File: config.mk
export PLATFORM = asap7
export DESIGN_NAME = mc_ctrl
export DESIGN_NICKNAME = d
export VERILOG_FILES = /design/src/rtl/mc_ctrl_pkg.sv /design/src/rtl/mc_ctrl_alu_dec.sv /design/src/rtl/mc_ctrl.sv
export SDC_FILE = /design/constraint.sdc
export NUM_CORES = 1
export LEC_CHECK = 0
export ABC_AREA = 1
export ABC_CLOCK_PERIOD_IN_PS = 370
export BUFFER_PORTS_ARGS = -buffer_cell BUFx2_ASAP7_75t_R
export CORE_ASPECT_RATIO = 2
export CORE_MARGIN = 1.5
export CORE_UTILIZATION = 51
export CORNER = WC
export CTS_CLUSTER_DIAMETER = 8
export DETAILED_ROUTE_END_ITERATION = 7
export PLACE_DENSITY = 0.77
export SLEW_MARGIN = 10
export SYNTH_ARGS = -nofsm -noshare
export SYNTH_HDL_FRONTEND = slang
export SYNTH_SLANG_ARGS = --single-unit
File: constraint.sdc
# times in ps, capacitances in fF
create_clock -name clk -period 370 [get_ports clk]
set_input_delay 37 -clock clk [delete_from_list [all_inputs] [get_ports clk]]
set_output_delay 37 -clock clk [all_outputs]
set_load 5 [all_outputs]
File: src/rtl/mc_ctrl_pkg.sv
// rtl/mc_ctrl_pkg.sv - shared encodings for the multi-cycle MIPS-subset control FSM
package mc_ctrl_pkg;

  typedef enum logic [3:0] {
    ST_IF     = 4'd0,
    ST_ID     = 4'd1,
    ST_EX_R   = 4'd2,
    ST_EX_MEM = 4'd3,
    ST_EX_BEQ = 4'd4,
    ST_EX_J   = 4'd5,
    ST_EX_I   = 4'd6,
    ST_MEM_RD = 4'd7,
    ST_MEM_WR = 4'd8,
    ST_WB_MEM = 4'd9,
    ST_WB_R   = 4'd10,
    ST_WB_I   = 4'd11
  } state_t;

  localparam logic [3:0] ALU_AND = 4'b0000;
  localparam logic [3:0] ALU_OR  = 4'b0001;
  localparam logic [3:0] ALU_ADD = 4'b0010;
  localparam logic [3:0] ALU_SUB = 4'b0110;
  localparam logic [3:0] ALU_SLT = 4'b0111;
  localparam logic [3:0] ALU_NOR = 4'b1100;

  localparam logic [5:0] OP_RTYPE = 6'h00;
  localparam logic [5:0] OP_J     = 6'h02;
  localparam logic [5:0] OP_BEQ   = 6'h04;
  localparam logic [5:0] OP_ADDI  = 6'h08;
  localparam logic [5:0] OP_SLTI  = 6'h0A;
  localparam logic [5:0] OP_ANDI  = 6'h0C;
  localparam logic [5:0] OP_ORI   = 6'h0D;
  localparam logic [5:0] OP_LW    = 6'h23;
  localparam logic [5:0] OP_SW    = 6'h2B;

  localparam logic [5:0] FN_ADD = 6'h20;
  localparam logic [5:0] FN_SUB = 6'h22;
  localparam logic [5:0] FN_AND = 6'h24;
  localparam logic [5:0] FN_OR  = 6'h25;
  localparam logic [5:0] FN_NOR = 6'h27;
  localparam logic [5:0] FN_SLT = 6'h2A;

  typedef struct packed {
    logic       pc_we;
    logic [1:0] pc_src;
    logic       iord;
    logic       mem_rd;
    logic       mem_wr;
    logic       ir_we;
    logic       reg_dst;
    logic       mem_to_reg;
    logic       reg_we;
    logic       alu_src_a;
    logic [1:0] alu_src_b;
    logic       ext_zero;
    logic [3:0] alu_control;
    logic       illegal;
  } ctrl_t;

endpackage

File: src/rtl/mc_ctrl_alu_dec.sv
// rtl/mc_ctrl_alu_dec.sv - R-type funct to ALU control code decoder
module mc_ctrl_alu_dec
  import mc_ctrl_pkg::*;
(
  input  logic [5:0] funct,
  output logic [3:0] alu_control,
  output logic       valid
);

  always_comb begin
    alu_control = ALU_AND;
    valid       = 1'b1;
    case (funct)
      FN_ADD:  alu_control = ALU_ADD;
      FN_SUB:  alu_control = ALU_SUB;
      FN_AND:  alu_control = ALU_AND;
      FN_OR:   alu_control = ALU_OR;
      FN_NOR:  alu_control = ALU_NOR;
      FN_SLT:  alu_control = ALU_SLT;
      default: valid = 1'b0;
    endcase
  end

endmodule

File: src/rtl/mc_ctrl.sv
// rtl/mc_ctrl.sv - multi-cycle IF/ID/EX/MEM/WB control FSM; MC_MEM_WAIT_EN adds mem_ready stalls
module mc_ctrl
  import mc_ctrl_pkg::*;
#(
  parameter int CNT_W = 32
) (
  input  logic             clk,
  input  logic             rst,
  input  logic [5:0]       opcode,
  input  logic [5:0]       funct,
  input  logic             zero,
`ifdef MC_MEM_WAIT_EN
  input  logic             mem_ready,
`endif
  output logic             pc_we,
  output logic [1:0]       pc_src,
  output logic             iord,
  output logic             mem_rd,
  output logic             mem_wr,
  output logic             ir_we,
  output logic             reg_dst,
  output logic             mem_to_reg,
  output logic             reg_we,
  output logic             alu_src_a,
  output logic [1:0]       alu_src_b,
  output logic             ext_zero,
  output logic [3:0]       alu_control,
  output logic             illegal,
  output logic [3:0]       state,
  output logic [CNT_W-1:0] instret
);

  state_t           cur, nxt;
  ctrl_t            ctrl;
  logic             retire;
  logic             ready;
  logic [CNT_W-1:0] cnt;
  logic [3:0]       dec_alu;
  logic             dec_valid;

`ifdef MC_MEM_WAIT_EN
  assign ready = mem_ready;
`else
  assign ready = 1'b1;
`endif

  mc_ctrl_alu_dec u_alu_dec (
    .funct       (funct),
    .alu_control (dec_alu),
    .valid       (dec_valid)
  );

  always_ff @(posedge clk) begin
    if (rst) begin
      cur <= ST_IF;
      cnt <= '0;
    end else begin
      cur <= nxt;
      if (retire) cnt <= cnt + CNT_W'(1);
    end
  end

  always_comb begin
    nxt    = cur;
    ctrl   = '0;
    retire = 1'b0;
    case (cur)
      ST_IF: begin
        ctrl.mem_rd      = 1'b1;
        ctrl.alu_src_b   = 2'b01;
        ctrl.alu_control = ALU_ADD;
        // PC and IR only commit once the fetch has actually returned
        ctrl.ir_we       = ready;
        ctrl.pc_we       = ready;
        if (ready) nxt = ST_ID;
      end
      ST_ID: begin
        ctrl.alu_src_b   = 2'b11;
        ctrl.alu_control = ALU_ADD;
        case (opcode)
          OP_RTYPE:                         nxt = ST_EX_R;
          OP_LW, OP_SW:                     nxt = ST_EX_MEM;
          OP_BEQ:                           nxt = ST_EX_BEQ;
          OP_J:                             nxt = ST_EX_J;
          OP_ADDI, OP_ANDI, OP_ORI, OP_SLTI: nxt = ST_EX_I;
          default: begin
            nxt          = ST_IF;
            ctrl.illegal = 1'b1;
          end
        endcase
      end
      ST_EX_R: begin
        ctrl.alu_src_a   = 1'b1;
        ctrl.alu_control = dec_alu;
        if (dec_valid) begin
          nxt = ST_WB_R;
        end else begin
          nxt          = ST_IF;
          ctrl.illegal = 1'b1;
        end
      end
      ST_EX_MEM: begin
        ctrl.alu_src_a   = 1'b1;
        ctrl.alu_src_b   = 2'b10;
        ctrl.alu_control = ALU_ADD;
        nxt = (opcode == OP_LW) ? ST_MEM_RD : ST_MEM_WR;
      end
      ST_EX_BEQ: begin
        ctrl.alu_src_a   = 1'b1;
        ctrl.alu_control = ALU_SUB;
        ctrl.pc_src      = 2'b01;
        ctrl.pc_we       = zero;
        retire           = 1'b1;
        nxt              = ST_IF;
      end
      ST_EX_J: begin
        ctrl.pc_src = 2'b10;
        ctrl.pc_we  = 1'b1;
        retire      = 1'b1;
        nxt         = ST_IF;
      end
      ST_EX_I: begin
        ctrl.alu_src_a = 1'b1;
        ctrl.alu_src_b = 2'b10;
        case (opcode)
          OP_ANDI: begin ctrl.alu_control = ALU_AND; ctrl.ext_zero = 1'b1; end
          OP_ORI:  begin ctrl.alu_control = ALU_OR;  ctrl.ext_zero = 1'b1; end
          OP_SLTI: ctrl.alu_control = ALU_SLT;
          default: ctrl.alu_control = ALU_ADD;
        endcase
        nxt = ST_WB_I;
      end
      ST_MEM_RD: begin
        ctrl.iord   = 1'b1;
        ctrl.mem_rd = 1'b1;
        if (ready) nxt = ST_WB_MEM;
      end
      ST_MEM_WR: begin
        ctrl.iord   = 1'b1;
        ctrl.mem_wr = 1'b1;
        if (ready) begin
          retire = 1'b1;
          nxt    = ST_IF;
        end
      end
      ST_WB_MEM: begin
        ctrl.mem_to_reg = 1'b1;
        ctrl.reg_we     = 1'b1;
        retire          = 1'b1;
        nxt             = ST_IF;
      end
      ST_WB_R: begin
        ctrl.reg_dst = 1'b1;
        ctrl.reg_we  = 1'b1;
        retire       = 1'b1;
        nxt          = ST_IF;
      end
      ST_WB_I: begin
        ctrl.reg_we = 1'b1;
        retire      = 1'b1;
        nxt         = ST_IF;
      end
      default: nxt = ST_IF;
    endcase
  end

  // Everything is forced low during reset so no datapath write can slip through
  assign {pc_we, pc_src, iord, mem_rd, mem_wr, ir_we, reg_dst, mem_to_reg, reg_we,
          alu_src_a, alu_src_b, ext_zero, alu_control, illegal} = rst ? '0 : ctrl;
  assign state   = rst ? 4'd0 : cur;
  assign instret = rst ? '0 : cnt;

endmodule

---- Word level (Yosys, flattened, before mapping) ----
Cells that the tools add are included.
word-level totals
  flip-flop bits (word level) ............. 36
  input port bits ......................... 15
  output and inout bits ................... 55
  word-level logic and storage cells ...... 71
cells by class
  add/subtract/negate cells ............... 1
  eq/ne operators ......................... 25
  muxes and demuxes ....................... 28
  reductions and logical operators ........ 15
operators by type and width
  operator                                       number
  == test 6 bit, second input constant           8
  adder 32 x 1 -> 32 bit, second input constant  1
  2-to-1 mux 32 bit                              1
  == test 6 x 4 -> 1 bit, second input constant  4
  one-hot mux 4 bit (6 select lines)             1
  one-hot mux 4 bit (5 select lines)             1
  2-to-1 mux 19 bit                              1
  == test 4 x 3 -> 1 bit, second input constant  4
  == test 4 bit, second input constant           4
  one-hot mux 4 bit (4 select lines)             1
  one-hot mux 3 bit (5 select lines)             1
  2-to-1 mux 1 bit                               14
  2-to-1 mux 4 bit                               3
  OR reduction 2 bit                             6
  OR reduction 6 bit                             2
  one-hot mux 3 bit (3 select lines)             1
  OR reduction 9 bit                             1
  == test 4 x 2 -> 1 bit, second input constant  2
  OR reduction 4 bit                             2
  == test 6 x 2 -> 1 bit, second input constant  1
  == test 6 x 3 -> 1 bit, second input constant  1
  zero test 6 bit                                1
  one-hot mux 2 bit (3 select lines)             1
  OR reduction 3 bit                             2
  other kinds (4)                                5

---- Longest topological paths before layout ----
Gate-level depths: netlist of the first run.
  word-level depth ........................ 6
  mapped depth ............................ 10
  depth with buffers taken out ............ 10

---- Modules after synthesis ----
From an unflattened synthesis of the first run, not the netlist that was laid out.
unflattened totals
  cell total of the unflattened synthesis .. 407
  area total of the unflattened synthesis .. 44.994 µm²
by module, submodules not included
  module           instances  cells each  area each (µm²)  sequential area each (µm²)
  mc_ctrl          1          380         42.515           10.498
  mc_ctrl_alu_dec  1          27          2.479            0.000

---- Worst setup path after synthesis of the first run ----
No wires, ideal clock.
  path kind ............................... reg2reg
  start ................................... register cur[3]
  end ..................................... register cnt[22]
  library setup time ...................... 29.9 ps
  arrival time ............................ 382.9 ps
  data required time ...................... 340.1 ps
  slack ................................... -42.8 ps
  stages on the path, launching flop included .. 10
  path buffers ............................ 0
  period minus slack after synthesis ...... 412.8 ps
  path through ............................ DFFHQNx1 INVx1 NOR2x1 AOI21x1 INVx4 NAND2x2 NOR2x2 NAND2x1 OAI21x1 AOI21x1
on the way
  word-level cells in the longest chain between the ends .. 3
  elaborated cells between the ends (all ways) .. 8
  classes of those cells .................. eq/ne: 6; mux: 1; reduce/logical: 1
ends and longest elaborated chain
  element                                                         line           source
  start, declared                                                 mc_ctrl.sv:33  state_t cur, nxt;
  start signal, assigned                                          mc_ctrl.sv:58  cur <= nxt;
  == test 4 bit / == test 4 x 3 -> 1 bit (equally long branches)  mc_ctrl.sv:67  case (cur)
  OR reduction 6 bit (no line) (*)                                --
  2-to-1 mux 1 bit (*)                                            --
  end signal, assigned                                            mc_ctrl.sv:59  if (retire) cnt <= cnt + CNT_W'(1);
  end, declared                                                   mc_ctrl.sv:37  logic [CNT_W-1:0] cnt;
Every way passes the cells marked *; elsewhere a longest branch is shown, timed or not.
A chain may end at the register's enable or synchronous reset.

---- Worst setup path in the final report of the first run ----
  start ................................... register cur[3]
  end ..................................... output port illegal
on the way
  word-level cells in the longest chain between the ends .. 3
  elaborated cells between the ends (all ways) .. 4
  classes of those cells .................. eq/ne: 2; mux: 2
ends and longest elaborated chain
  element                                                                  line            source
  == test 4 x 2 -> 1 bit / == test 4 x 1 -> 1 bit (equally long branches)  mc_ctrl.sv:67
  one-hot mux 1 bit (2 select lines) (*)                                   mc_ctrl.sv:67
  2-to-1 mux 19 bit (*)                                                    mc_ctrl.sv:169  alu_src_a, alu_src_b, ext_zero, alu_control, illegal} = rst ? '0 : ctrl;
  end, declared                                                            mc_ctrl.sv:28   output logic illegal,
Marked as above.

==> results of run 1 <==
-- power groups by stage --
stage / Clock, mW / Combinational, mW / Sequential [mW]
floorplan: 0 / 0.0190 / 0.0948
global placement: 0 / 0.0274 / 0.0949
detailed placement: 0 / 0.0277 / 0.0949
CTS: 0.0721 / 0.0309 / 0.0912
global route: 0.0749 / 0.0358 / 0.0912
finish: 0.0725 / 0.0346 / 0.0912
-- logic make-up after synthesis --
family / count (synthesis) / synth area share (%)
AO/OA/AOI/OAI: 63 / 16.0
buffers and inverters: 69 / 8.15
flip-flops: 36 / 24.6
AND/OR/NAND/NOR: 227 / 51.3
-- worst max-delay path by stage --
| stage | slack, ps | from | end | cells after the start |
|---|---|---|---|---|
| floorplan | -40 | cur[3] | cnt[22] | 9 |
| global placement | -11 | cur[2] | cnt[18] | 8 |
| detailed placement | -19 | cur[2] | cnt[21] | 10 |
| CTS | -76 | cur[2] | illegal | 7 |
| global route | -108 | cur[3] | illegal | 7 |
| finish | -93 | cur[3] | illegal | 7 |
-- Yosys cell counts, drive strengths merged --
cell / n
NOR2: 89
INV: 58
NAND2: 44
AND3: 43
DFFHQN: 36
AO21: 19
AND2: 18
OAI21: 17
AOI21: 15
NAND3: 13
BUF: 11
NOR3: 9
OA21: 8
AND4: 5
OR4: 3
AOI211: 2
OR2: 2
OA211: 1
OA22: 1
OR3: 1
-- metrics by stage --
step	cell area, sq um	setup TNS (ps)
after floorplan	42.9	-470
after global placement	55.9	-82.8
after detailed placement	55.9	-201
after CTS	60.5	-1307
after global routing	63.0	-3503
final	63.0	-2982
-- layout make-up --
class	instances	area, sq um	share of cell area [%]
multi-input cells	290	30.8	48.9
repair buffers	174	15.3	24.3
flip-flops and latches	36	10.5	16.7
well taps	94	2.74	4.35
inverters	58	2.64	4.19
clock buffers	8	1.04	1.64
-- metal layers --
metal  part of all wire [%]  track usage, %
M3                       60            24.0
M6                        0               0
M2                       29            14.0
M4                      6.1            1.99
M7                        0               0
M5                      5.1            3.49
-- registers in the layout, indices dropped and copies added, names as in the netlist --
register and count:
cnt 32, cur 4
-- repair_timing --
| action | 4_1_cts | 5_1_grt |
|---|---|---|
| setup endpoints to repair | 38 | 52 |
| cloned | 0 | 0 |
| setup buffers | 15 | 14 |
| resized for setup | 71 | 47 |
| pin swaps | 17 | 19 |
| hold endpoints to repair | 0 | 0 |
-- critical path: stages (launching register included) --
cell      delay (ps)
DFFHQNx1          91
BUFx2             46
AND2x4            42
AND3x1            44
AND3x1            44
NAND2x1           18
OAI21x1           20
BUFx3             38
==> metrics.md, run 1 <==
| Metric | Value |
|---|---|
| Outcome | finished, violations left |
| Failing checks | negative setup slack |
| Die width | 9.47 um |
| Final routed DRC violation total | 0 |
| M4 wire length | about 71 um |
| Hold Violations, Final | 0 |
| DRT iter0 DRCs | 34 |
| Final cell count without fillers | between 600 and 700 |
| # port buffers | 69 |
| Setup skew after layout | 5.02 ps |
| Largest net degree at the start of global routing | 22 |
| I/O pin count | 70 |
| Die H | 15.9 um |
| Fin crit period | between 400 and 500 ps |
| Hold Crit Start | rst |
| Most frequent cells in the layout | 114 x BUFx2, 76 x NOR2x1, 54 x INVx1, 40 x AND3x1, 36 x DFFHQNx1 |
| Total iterations of the first detailed-routing run | 3 |
| Minimum hold slack | roughly 14 ps |
| Post-layout util | between 70% and 80% |
| CP startpoint kind | register |
| Register share of total power | between 40% and 50% |
| Vias in the first global route | 4016 |
| Area delta synth->final | 47.5% |
| Worst rel slew slack | approximately 70% |
| Clk pwr share | ~37% |
| Synth top area share | about 25% |
| FF-to-FF End | cnt[29] |
| Max_cap viols | 0 |
| Share of layout cells above drive strength 1 | a little over two fifths |
| N_diodes | 0 |
| Full die area | between 150 and 200 sq um |
| Static Leak | between 900 and 1000 nW |
| CTS tree | done |
| Net Sw Frac | between 20 and 30% |
| Setup ws final | -93.0 ps |
| Worst r2r src | cur[3] |
| Period utilisation layout | 125% |
| Critical path arrival | approximately 430 ps |
| HPWL Detailed | approximately 890 um |
| Hold Path End | cnt[27] |
| Most common cell after layout, fill and taps aside | BUFx2 |
| RSZ-0062 raised after global routing | yes |
| WHS Path Cells | 2 |
| Post-Syn Area | 42.7 sq um |
| CTS Buf Count | 5 |
| Grt total ovfl | 0 |
| Fillers | 364 |
| Vias | 3941 |
| DRT antenna net count | 0 |
| Library cells used by synthesis | 26 |
| First-pass GRT wire length | 1790 um |
| Post-DR wirelength/cell | about 1.8 um |
| DRT Wirelength | 1170 um |
| Clock sinks | 36 |
| Tot Pwr | about 0.20 mW |
| Syn Inst Count | roughly 400 |
| Max Fanout on Critical Path | 6 |
| Cell accounting for the most synthesized area | DFFHQNx1 |
| Worst skew pair latency | just over 80 ps |
| Crit. End Element | output pin |
| Net Switching | 0.0515 mW |
| R2R Setup Slk | -90 ps |
| Syn_nets | a little over 400 |
| Classification of the worst setup path | reg2out |
| Worst EP required | between 300 and 400 ps |
| Finish-stage setup viols | 52 |
| Fmax | approximately 2200 MHz |
| Initial core utilization | roughly 52% |
| Hold Crit Class | in2reg |
| Total GRT Usage | between 9 and 10% |
| R2R depth | 11 |
| Power density over cell area | roughly 3100 nW/um^2 |
| FF+latch count, synth | 36 |
| Pre-CTS setup slack | -19.2 ps |
| Rows | 47 |
| CTS H-tree depth | 2 |
| Core footprint | between 80 and 90 sq um |
| Power Internal | roughly 0.15 mW |
| Synth warn | 1 |
| Max clock buf depth | 2 |
| # hold bufs at CTS | 0 |
| Clk root buf | BUFx4 |
| Syn avg cell area | 0.108 sq um |
| Clk slew on worst S/H paths | between 30 and 40 ps |
| Worst-Margin Slew | approximately 100 ps |
| Fin nets | 580 |
| GP Congestion | a little under 0.6 |
| M2 WL | 337 um |
| Comb pwr share | roughly 18% |
| Placed cell count | 628 |
| Top post-synthesis cells by area | DFFHQNx1 25%, NOR2x1 17%, AND3x1 8.8% |
| Pins Over Slew Limit | 0 |
| Detailed-route vias per instance | 5.97 |
| VDD IR max | roughly 0.0013 V |
| M3 wire len | 700 um |
| Seq/Total Area, Yosys | approximately a quarter |
(Power assumes the default switching activity.)
==> inputs of run 2 (changes only) <==
Settings changed: CORE_UTILIZATION 51 to 52, CTS_BUF_LIST set to BUFx4_ASAP7_75t_R, PLACE_DENSITY 0.77 to 0.78.
==> run 2 against run 1 <==
Maximum frequency up 0.87%. Highest routed layer unchanged. Global-route usage up 0.35 points. Critical path depth is the same. Register-to-register slack better by 28 ps. The run still ends with negative setup slack unresolved. Final area fell by 2.6%. Via count decreased by 2.8%. Cell count is 1.1% lower. Flip-flop and latch count is the same. Clock power fell by 28%. Hold slack got worse by 2.3 ps. Power down 12%. Non-clock buffer count fell by 7.
==> metrics.md, run 2 (synthesis gave the netlist of run 1 again) <==
| Metric | Value |
|---|---|
| Pins Over Slew Limit | 0 (unchanged) |
| Share of layout cells above drive strength 1 | 43.3% (-0.52 points) |
| Finish-stage setup viols | 51 (-1.9%) |
| GP Congestion | 0.575 (-3.0%) |
| Worst EP required | 333 ps (about the same) |
| I/O pin count | 70 (unchanged) |
| Final routed DRC violation total | 0 (unchanged) |
| CP bufs+invs | 4 (+2) |
| N_diodes | 0 (unchanged) |
| Outcome | finished, violations left |
| Placed cell count | 623 (-0.80%) |
| Setup skew after layout | 5.69 ps (+0.671 ps) |
| # port buffers | 69 (unchanged) |
| Area delta synth->final | 43.6% |
| CTS Buf Count | 5 (unchanged) |
| Tot Pwr | 0.175 mW (-12%) |
| Period utilisation layout | 124% (-1.1 points) |
| CP startpoint kind | register |
| Worst path cell trace | INVx1 > NOR2x1 > BUFx3 > BUFx2 > OA211x2 > OA21x2 > BUFx6f |
| Setup ws final | -89.0 ps (+4.00 ps) |
| Clock sinks | 36 (unchanged) |
| Biggest regs | cnt (32), cur (4) |
| Clk root buf | BUFx4 |
| Fin crit period | 459 ps (-4.00 ps) |
| Max_cap viols | 0 (unchanged) |
| Rows | 47 (unchanged) |
| Initial core utilization | 52.8% (+0.44 points) |
| Detailed-route vias per instance | 5.87 (-1.7%) |
| Largest register FFs | 32 (unchanged) |
| DRT antenna net count | 0 (unchanged) |
| Vias in the first global route | 3971 (-1.1%) |
| Post-DR wirelength/cell | 1.78 um (+0.64%) |
| Power density over cell area | 2850 nW/um^2 (-9.6%) |
| Crit. End Element | output pin |
| Minimum hold slack | 11.7 ps (-2.26 ps) |
| Hold Violations, Final | 0 (unchanged) |
| Fin nets | 573 (-1.2%) |
| DRT Wirelength | 1160 um (-0.43%) |
| Total GRT Usage | 9.54% (+0.35 points) |
| Most common cell after layout, fill and taps aside | BUFx2 |
| Vias | 3832 (-2.8%) |
| Failing checks | negative setup slack |
| Hold Crit Class | in2reg |
| Max clock buf depth | 2 (unchanged) |
| Die H | 15.8 um (-0.78%) |
| CTS H-tree depth | 2 (unchanged) |
| Crit-path slowest cell | DFFHQNx1 |
| Static Leak | 935 nW (-4.2%) |
| First-pass GRT wire length | 1800 um (+0.28%) |
| Largest net degree at the start of global routing | 29 (+32%) |
| DRT iter0 DRCs | 32 (-5.9%) |
| Clk slew on worst S/H paths | 36 ps (+2 ps) |
| Fmax | 2180 MHz (+0.87%) |
| Classification of the worst setup path | reg2out |
| VDD IR max | 0.00115 V (-13%) |
| Max Fanout on Critical Path | 3 (-3) |
| CP delay by family, top | buffers and inverters |
| Final cell count without fillers | 653 (-1.1%) |
| Fin Setup TNS | -2338 ps (+644 ps) |
| Worst-Margin Slew | 95.3 ps (-6.90 ps) |
| Total iterations of the first detailed-routing run | 3 (unchanged) |
| Core footprint | 80.9 sq um (-0.84%) |
| HPWL Detailed | 922 um (+3.9%) |
| Fillers | 418 (+15%) |
| Max incr delay on CP | 93 ps (+2 ps) |
| Worst rel slew slack | 70.2% (+2.2 points) |
| Die width | 9.41 um (-0.65%) |
| Critical path arrival | 422 ps (-4 ps) |
| Most frequent cells in the layout | 117 x BUFx2, 77 x NOR2x1, 51 x INVx1, 38 x AND3x1, 36 x DFFHQNx1 |
| CTS tree | done |
| Full die area | 149 sq um (-1.4%) |
| Grt total ovfl | 0 (unchanged) |
| Top reg by flops | cnt |
| RSZ-0062 raised after global routing | yes |
| Worst skew pair latency | 82 ps (about the same) |
-- run 2: cell count changes in the layout (fill, tap and decap cells not counted), sizes merged --
cell	delta
INV	+3
BUF	-10
-- run 2: worst min-delay path, delay by kind of cell --
family / cells / cell delay, ps
AO/OA/AOI/OAI: 1 / 20
buffers and inverters: 2 / 58
-- run 2: final timing paths --
| kind | from | endpoint | slack, ps | cells after the start |
|---|---|---|---|---|
| min reg2reg | cnt[31] | cnt[31] | 105 | 2 |
| max | cur[3] | pc_we | -89 | 7 |
| max reg2reg | cur[3] | cnt[30] | -62 | 11 |
| min | rst | cnt[23] | 12 | 3 |
-- run 2: power by group --
group	switching [mW]	leakage, nW	internal, mW	total (mW)
sequential	0.000277	90.5	0.0908	0.0912
combinational	0.0186	834	0.0116	0.0310
clock	0.0316	10.4	0.0208	0.0524
-- run 2: area by class of cell --
cell class	instances	area (sq um)	area share (%)
Timing Repair Buffer	167	14.2	23.1
Sequential cell	36	10.5	17.1
Multi-Input combinational cell	290	30.6	49.8
Clock inverter	3	0.175	0.285
Inverter	58	2.70	4.40
Tap cell	94	2.74	4.47
Clock buffer	5	0.510	0.832
-- run 2: metal layers --
layer	part of all wire [%]	wire length, um	global-route usage (%)
M6	0	0	0
M2	27	309	13.6
M7	0	0	0
M5	5.2	60	3.79
M4	7.3	85	2.97
M3	61	708	24.9
-- run 2: metrics by stage --
step	utilization (%)	instance area [sq um]	setup slack [ps]
2_1_floorplan	-	42.9	-39.6
3_3_place_gp	68.7	55.6	-27.5
3_5_place_dp	68.7	55.6	-40.9
4_1_cts	73.7	59.6	-83.1
5_1_grt	75.9	61.4	-105
6_report	75.9	61.4	-89.0
-- run 2: repair_timing --
item | CTS | global route
resized for setup | 59 | 31
pin swaps | 22 | 17
hold endpoints to repair | 1 | 0
setup buffers | 13 | 8
hold buffers | 1 | 0
setup endpoints to repair | 47 | 52
==> inputs of run 3 (changes only) <==
Settings changed: ABC_AREA 1 to not set, CORE_UTILIZATION 52 to 51, PLACE_DENSITY 0.78 to 0.77.
==> run 3 against run 2 <==
The flow still finishes with violations (negative setup slack). Maximum frequency increased by 4.5%. Critical path depth unchanged. Worst setup slack better by 20 ps. Via count is 3.7% higher. Flip-flop and latch count unchanged. Critical path type unchanged. Largest cell class unchanged. Highest routed layer unchanged.
==> metrics.md, run 3 <==
| Metric | Value |
|---|---|
| Final routed DRC violation total | 0 (unchanged) |
| Pins Over Slew Limit | 0 (unchanged) |
| Most frequent cell after synthesis | NOR2x1 |
| Synth cell count leaders | 49 x NOR2x1, 36 x DFFHQNx1, 30 x INVx1 |
| Die width | 9.31 um (-1.1%) |
| Die H | 15.6 um (-1.3%) |
| Crit-path slowest cell | DFFHQNx1 |
| Failing checks | negative setup slack |
| Fin crit period | 439 ps (-19.8 ps) |
| Finish-stage setup viols | 53 (+3.9%) |
| Biggest regs | cnt (32), cur (4) |
| VDD IR max | 0.00114 V (-1.0%) |
| Post-layout util | 75.7% (-0.22 points) |
| Hold Path End | cur[2] |
| Fin nets | 533 (-7.0%) |
| Simple-Gate Fraction of Synth Area | 42.0% (-9.3 points) |
| Largest family of logic cells by synthesized area | simple AND/OR/NAND/NOR gates |
| Max clock buf depth | 2 (unchanged) |
| Hold Violations, Final | 0 (unchanged) |
| Fillers | 361 (-14%) |
| FF+latch count, synth | 36 (unchanged) |
| Synth top area share | 25.8% (+1.3 points) |
| M2 WL | 347 um (+12%) |
| Clk slew on worst S/H paths | 32 ps (-3 ps) |
| Detailed-route vias per instance | 6.52 (+11%) |
| Power density over cell area | 3050 nW/um^2 (+7.1%) |
| Clock sinks | 36 (unchanged) |
| Max_cap viols | 0 (unchanged) |
| Largest register FFs | 32 (unchanged) |
| Most frequent cells in the layout | 108 x BUFx2, 49 x NOR2x1, 42 x BUFx3, 36 x DFFHQNx1, 29 x BUFx6f |
| Max Fanout on Critical Path | 4 (+1) |
| Period utilisation layout | 119% (-5.3 points) |
| DRT Wirelength | 1180 um (+1.4%) |
| CTS H-tree depth | 2 (unchanged) |
| CTS Buf Count | 5 (unchanged) |
| Grt total ovfl | 0 (unchanged) |
| Full die area | 145 sq um (-2.3%) |
| Syn avg cell area | 0.113 sq um (+4.6%) |
| Most common cell after layout, fill and taps aside | BUFx2 |
| Outcome | finished, violations left |
| Total iterations of the first detailed-routing run | 4 (+1) |
| R2R Setup Slk | -53 ps (+9 ps) |
| Crit. End Element | output pin |
| HPWL Detailed | 833 um (-9.7%) |
| Worst path cell trace | BUFx3 > BUFx6f > INVx4 > BUFx6f > AND3x1 > AO21x1 > BUFx3 |
| Pre-CTS setup slack | -21.5 ps (+19.4 ps) |
| # hold bufs at CTS | 0 (-1) |
| Post-Syn Area | 40.6 sq um (-4.9%) |
| Minimum hold slack | 54.5 ps (+42.8 ps) |
| Hold Crit Start | opcode[0] |
| Vias in the first global route | 3746 (-5.7%) |
| Setup skew after layout | 5.18 ps (-0.509 ps) |
| Synthesized-area fraction occupied by adder cells | 0% (unchanged) |
| Syn_nets | 374 (-8.8%) |
| CP startpoint kind | register |
| DRT iter0 DRCs | 39 (+22%) |
| DRT antenna net count | 0 (unchanged) |
| Hold Crit Class | in2reg |
| Post-DR wirelength/cell | 1.93 um (+8.5%) |
| Xor and xnor area share after synthesis | 1.18% (+1.2 points) |
| Fmax | 2280 MHz (+4.5%) |
| RSZ-0062 raised after global routing | yes |
| Share of layout cells above drive strength 1 | 51.7% (+8.4 points) |
| GP Congestion | 0.565 (-1.8%) |
| FF-to-FF End | cnt[28] |
| M4 wire length | 90 um (+5.9%) |
| WHS Path Cells | 4 (+1) |
| Synth warn | 1 (unchanged) |
| Worst skew pair latency | 79 ps (-3 ps) |
| Worst-Margin Slew | 166 ps (+71.2 ps) |
| Rows | 46 (-2.1%) |
| Compound-Gate Fraction of Synth Area | 21.5% (+5.5 points) |
| R2R depth | 8 (-3) |
| Seq/Total Area, Yosys | 25.8% (+1.3 points) |
| Worst rel slew slack | 48.0% (-22 points) |
| Syn Inst Count | 359 (-9.1%) |
| Static Leak | 956 nW (+2.2%) |
| # port buffers | 69 (unchanged) |
| Worst r2r src | cur[2] |
| M3 wire len | 701 um (-0.99%) |
| CTS tree | done |
| Primary FF master, synth | DFFHQNx1 |
| N_diodes | 0 (unchanged) |
| Top reg by flops | cnt |
| Top post-synthesis cells by area | DFFHQNx1 26%, NOR2x1 11%, OR3x1 6.0% |
| Placed cell count | 564 (-9.5%) |
| Max incr delay on CP | 100 ps (+6 ps) |
| Synth async-reset ratio | 0% (unchanged) |
| Setup ws final | -69.2 ps (+19.8 ps) |
| Cell accounting for the most synthesized area | DFFHQNx1 |
| Critical path arrival | 402 ps (-20 ps) |
| Largest net degree at the start of global routing | 42 (+45%) |
| Area delta synth->final | 44.9% |
| First-pass GRT wire length | 1700 um (-5.5%) |
| Clk root buf | BUFx4 |
| Library cells used by synthesis | 28 (+7.7%) |
| Final cell count without fillers | 610 (-6.6%) |
| Worst EP required | 333 ps (about the same) |
| Vias | 3975 (+3.7%) |
| Core footprint | 77.8 sq um (-3.8%) |
| I/O pin count | 70 (unchanged) |
| Initial core utilization | 52.2% (-0.64 points) |
| Total GRT Usage | 8.91% (-0.63 points) |
| Classification of the worst setup path | reg2out |
run 3: changes by cell type in the layout (fill, tap and decap cells not counted), moves of 14 or more:
cell / previous run / this run
AND3x1: 38 / 23
BUFx6f: 15 / 29
INVx1: 51 / 26
NAND2x1: 33 / 11
NOR2x1: 77 / 49
OA21x2: 8 / 22
OR3x1: 1 / 26
OR4x1: 3 / 17
run 3: per-layer routing:
metal	vias up	part of all wire, %	global-route usage [%]
M3	240	59	22.3
M1	1571	-	-
M4	38	7.6	2.84
M6	0	0	0
M7	-	0	0
M2	2126	29	14.3
M5	0	3.5	3.00
run 3: report_power, final:
| part | switching (mW) | internal, mW |
|---|---|---|
| Combinational | 0.0193 | 0.0159 |
| Clock | 0.0287 | 0.0234 |
| Sequential | 0.000293 | 0.0909 |
run 3: how the worst max path moves through the flow:
stage	end	slack (ps)	startpoint	cells past startpoint
floorplan	cnt[25]	-67	cnt[17]	7
global placement	mem_to_reg	-17	cur[2]	6
detailed placement	cnt[17]	-22	cnt[16]	5
CTS	mem_rd	-67	cur[2]	7
global route	alu_control[0]	-85	cur[3]	6
finish	iord	-69	cur[2]	7
run 3: area by class of cell:
class	instances	area, sq um	share of cell area (%)
Tap cell	92	2.68	4.56
Inverter	30	1.40	2.38
Sequential cell	36	10.5	17.8
Clock inverter	1	0.0583	0.0991
Timing Repair Buffer	181	16.0	27.2
Multi-Input combinational cell	264	27.6	46.9
Clock buffer	6	0.612	1.04
run 3: cell families (layout without fill, tap and decap cells):
| kind of cell | after synthesis | after routing |
|---|---|---|
| AOI/OAI and AO/OA | 77 | 79 |
| buffers and inverters | 61 | 218 |
| DFF | 36 | 36 |
| xor gates and xnor gates | 3 | 3 |
| and+or+nand+nor | 182 | 182 |
run 3: what timing repair did:
item                                    in CTS  in global routing
hold endpoints to repair                     0                  0
endpoints found under the setup margin      37                 50
gates resized for setup                     56                 55
cloned                                       2                  2
setup buffers                               13                 24
pin swaps                                   21                 39
run 3: worst max-delay path: cells and delay by family (launching register included):
| family | cells | cell delay [ps] |
|---|---|---|
| buffers and inverters | 5 | 147 |
| DFF | 1 | 100 |
| and+or+nand+nor | 1 | 41 |
| AOI/OAI and AO/OA | 1 | 33 |
run 3: per-stage QoR:
stage / instance area [sq um] / setup TNS (ps) / total power, mW
after floorplan: 40.9 / -573 / 0.117
after global placement: 51.7 / -182 / 0.124
after detailed placement: 51.7 / -246 / 0.125
after CTS: 55.2 / -1804 / 0.177
after global routing: 58.9 / -2559 / 0.183
final: 58.9 / -2004 / 0.179
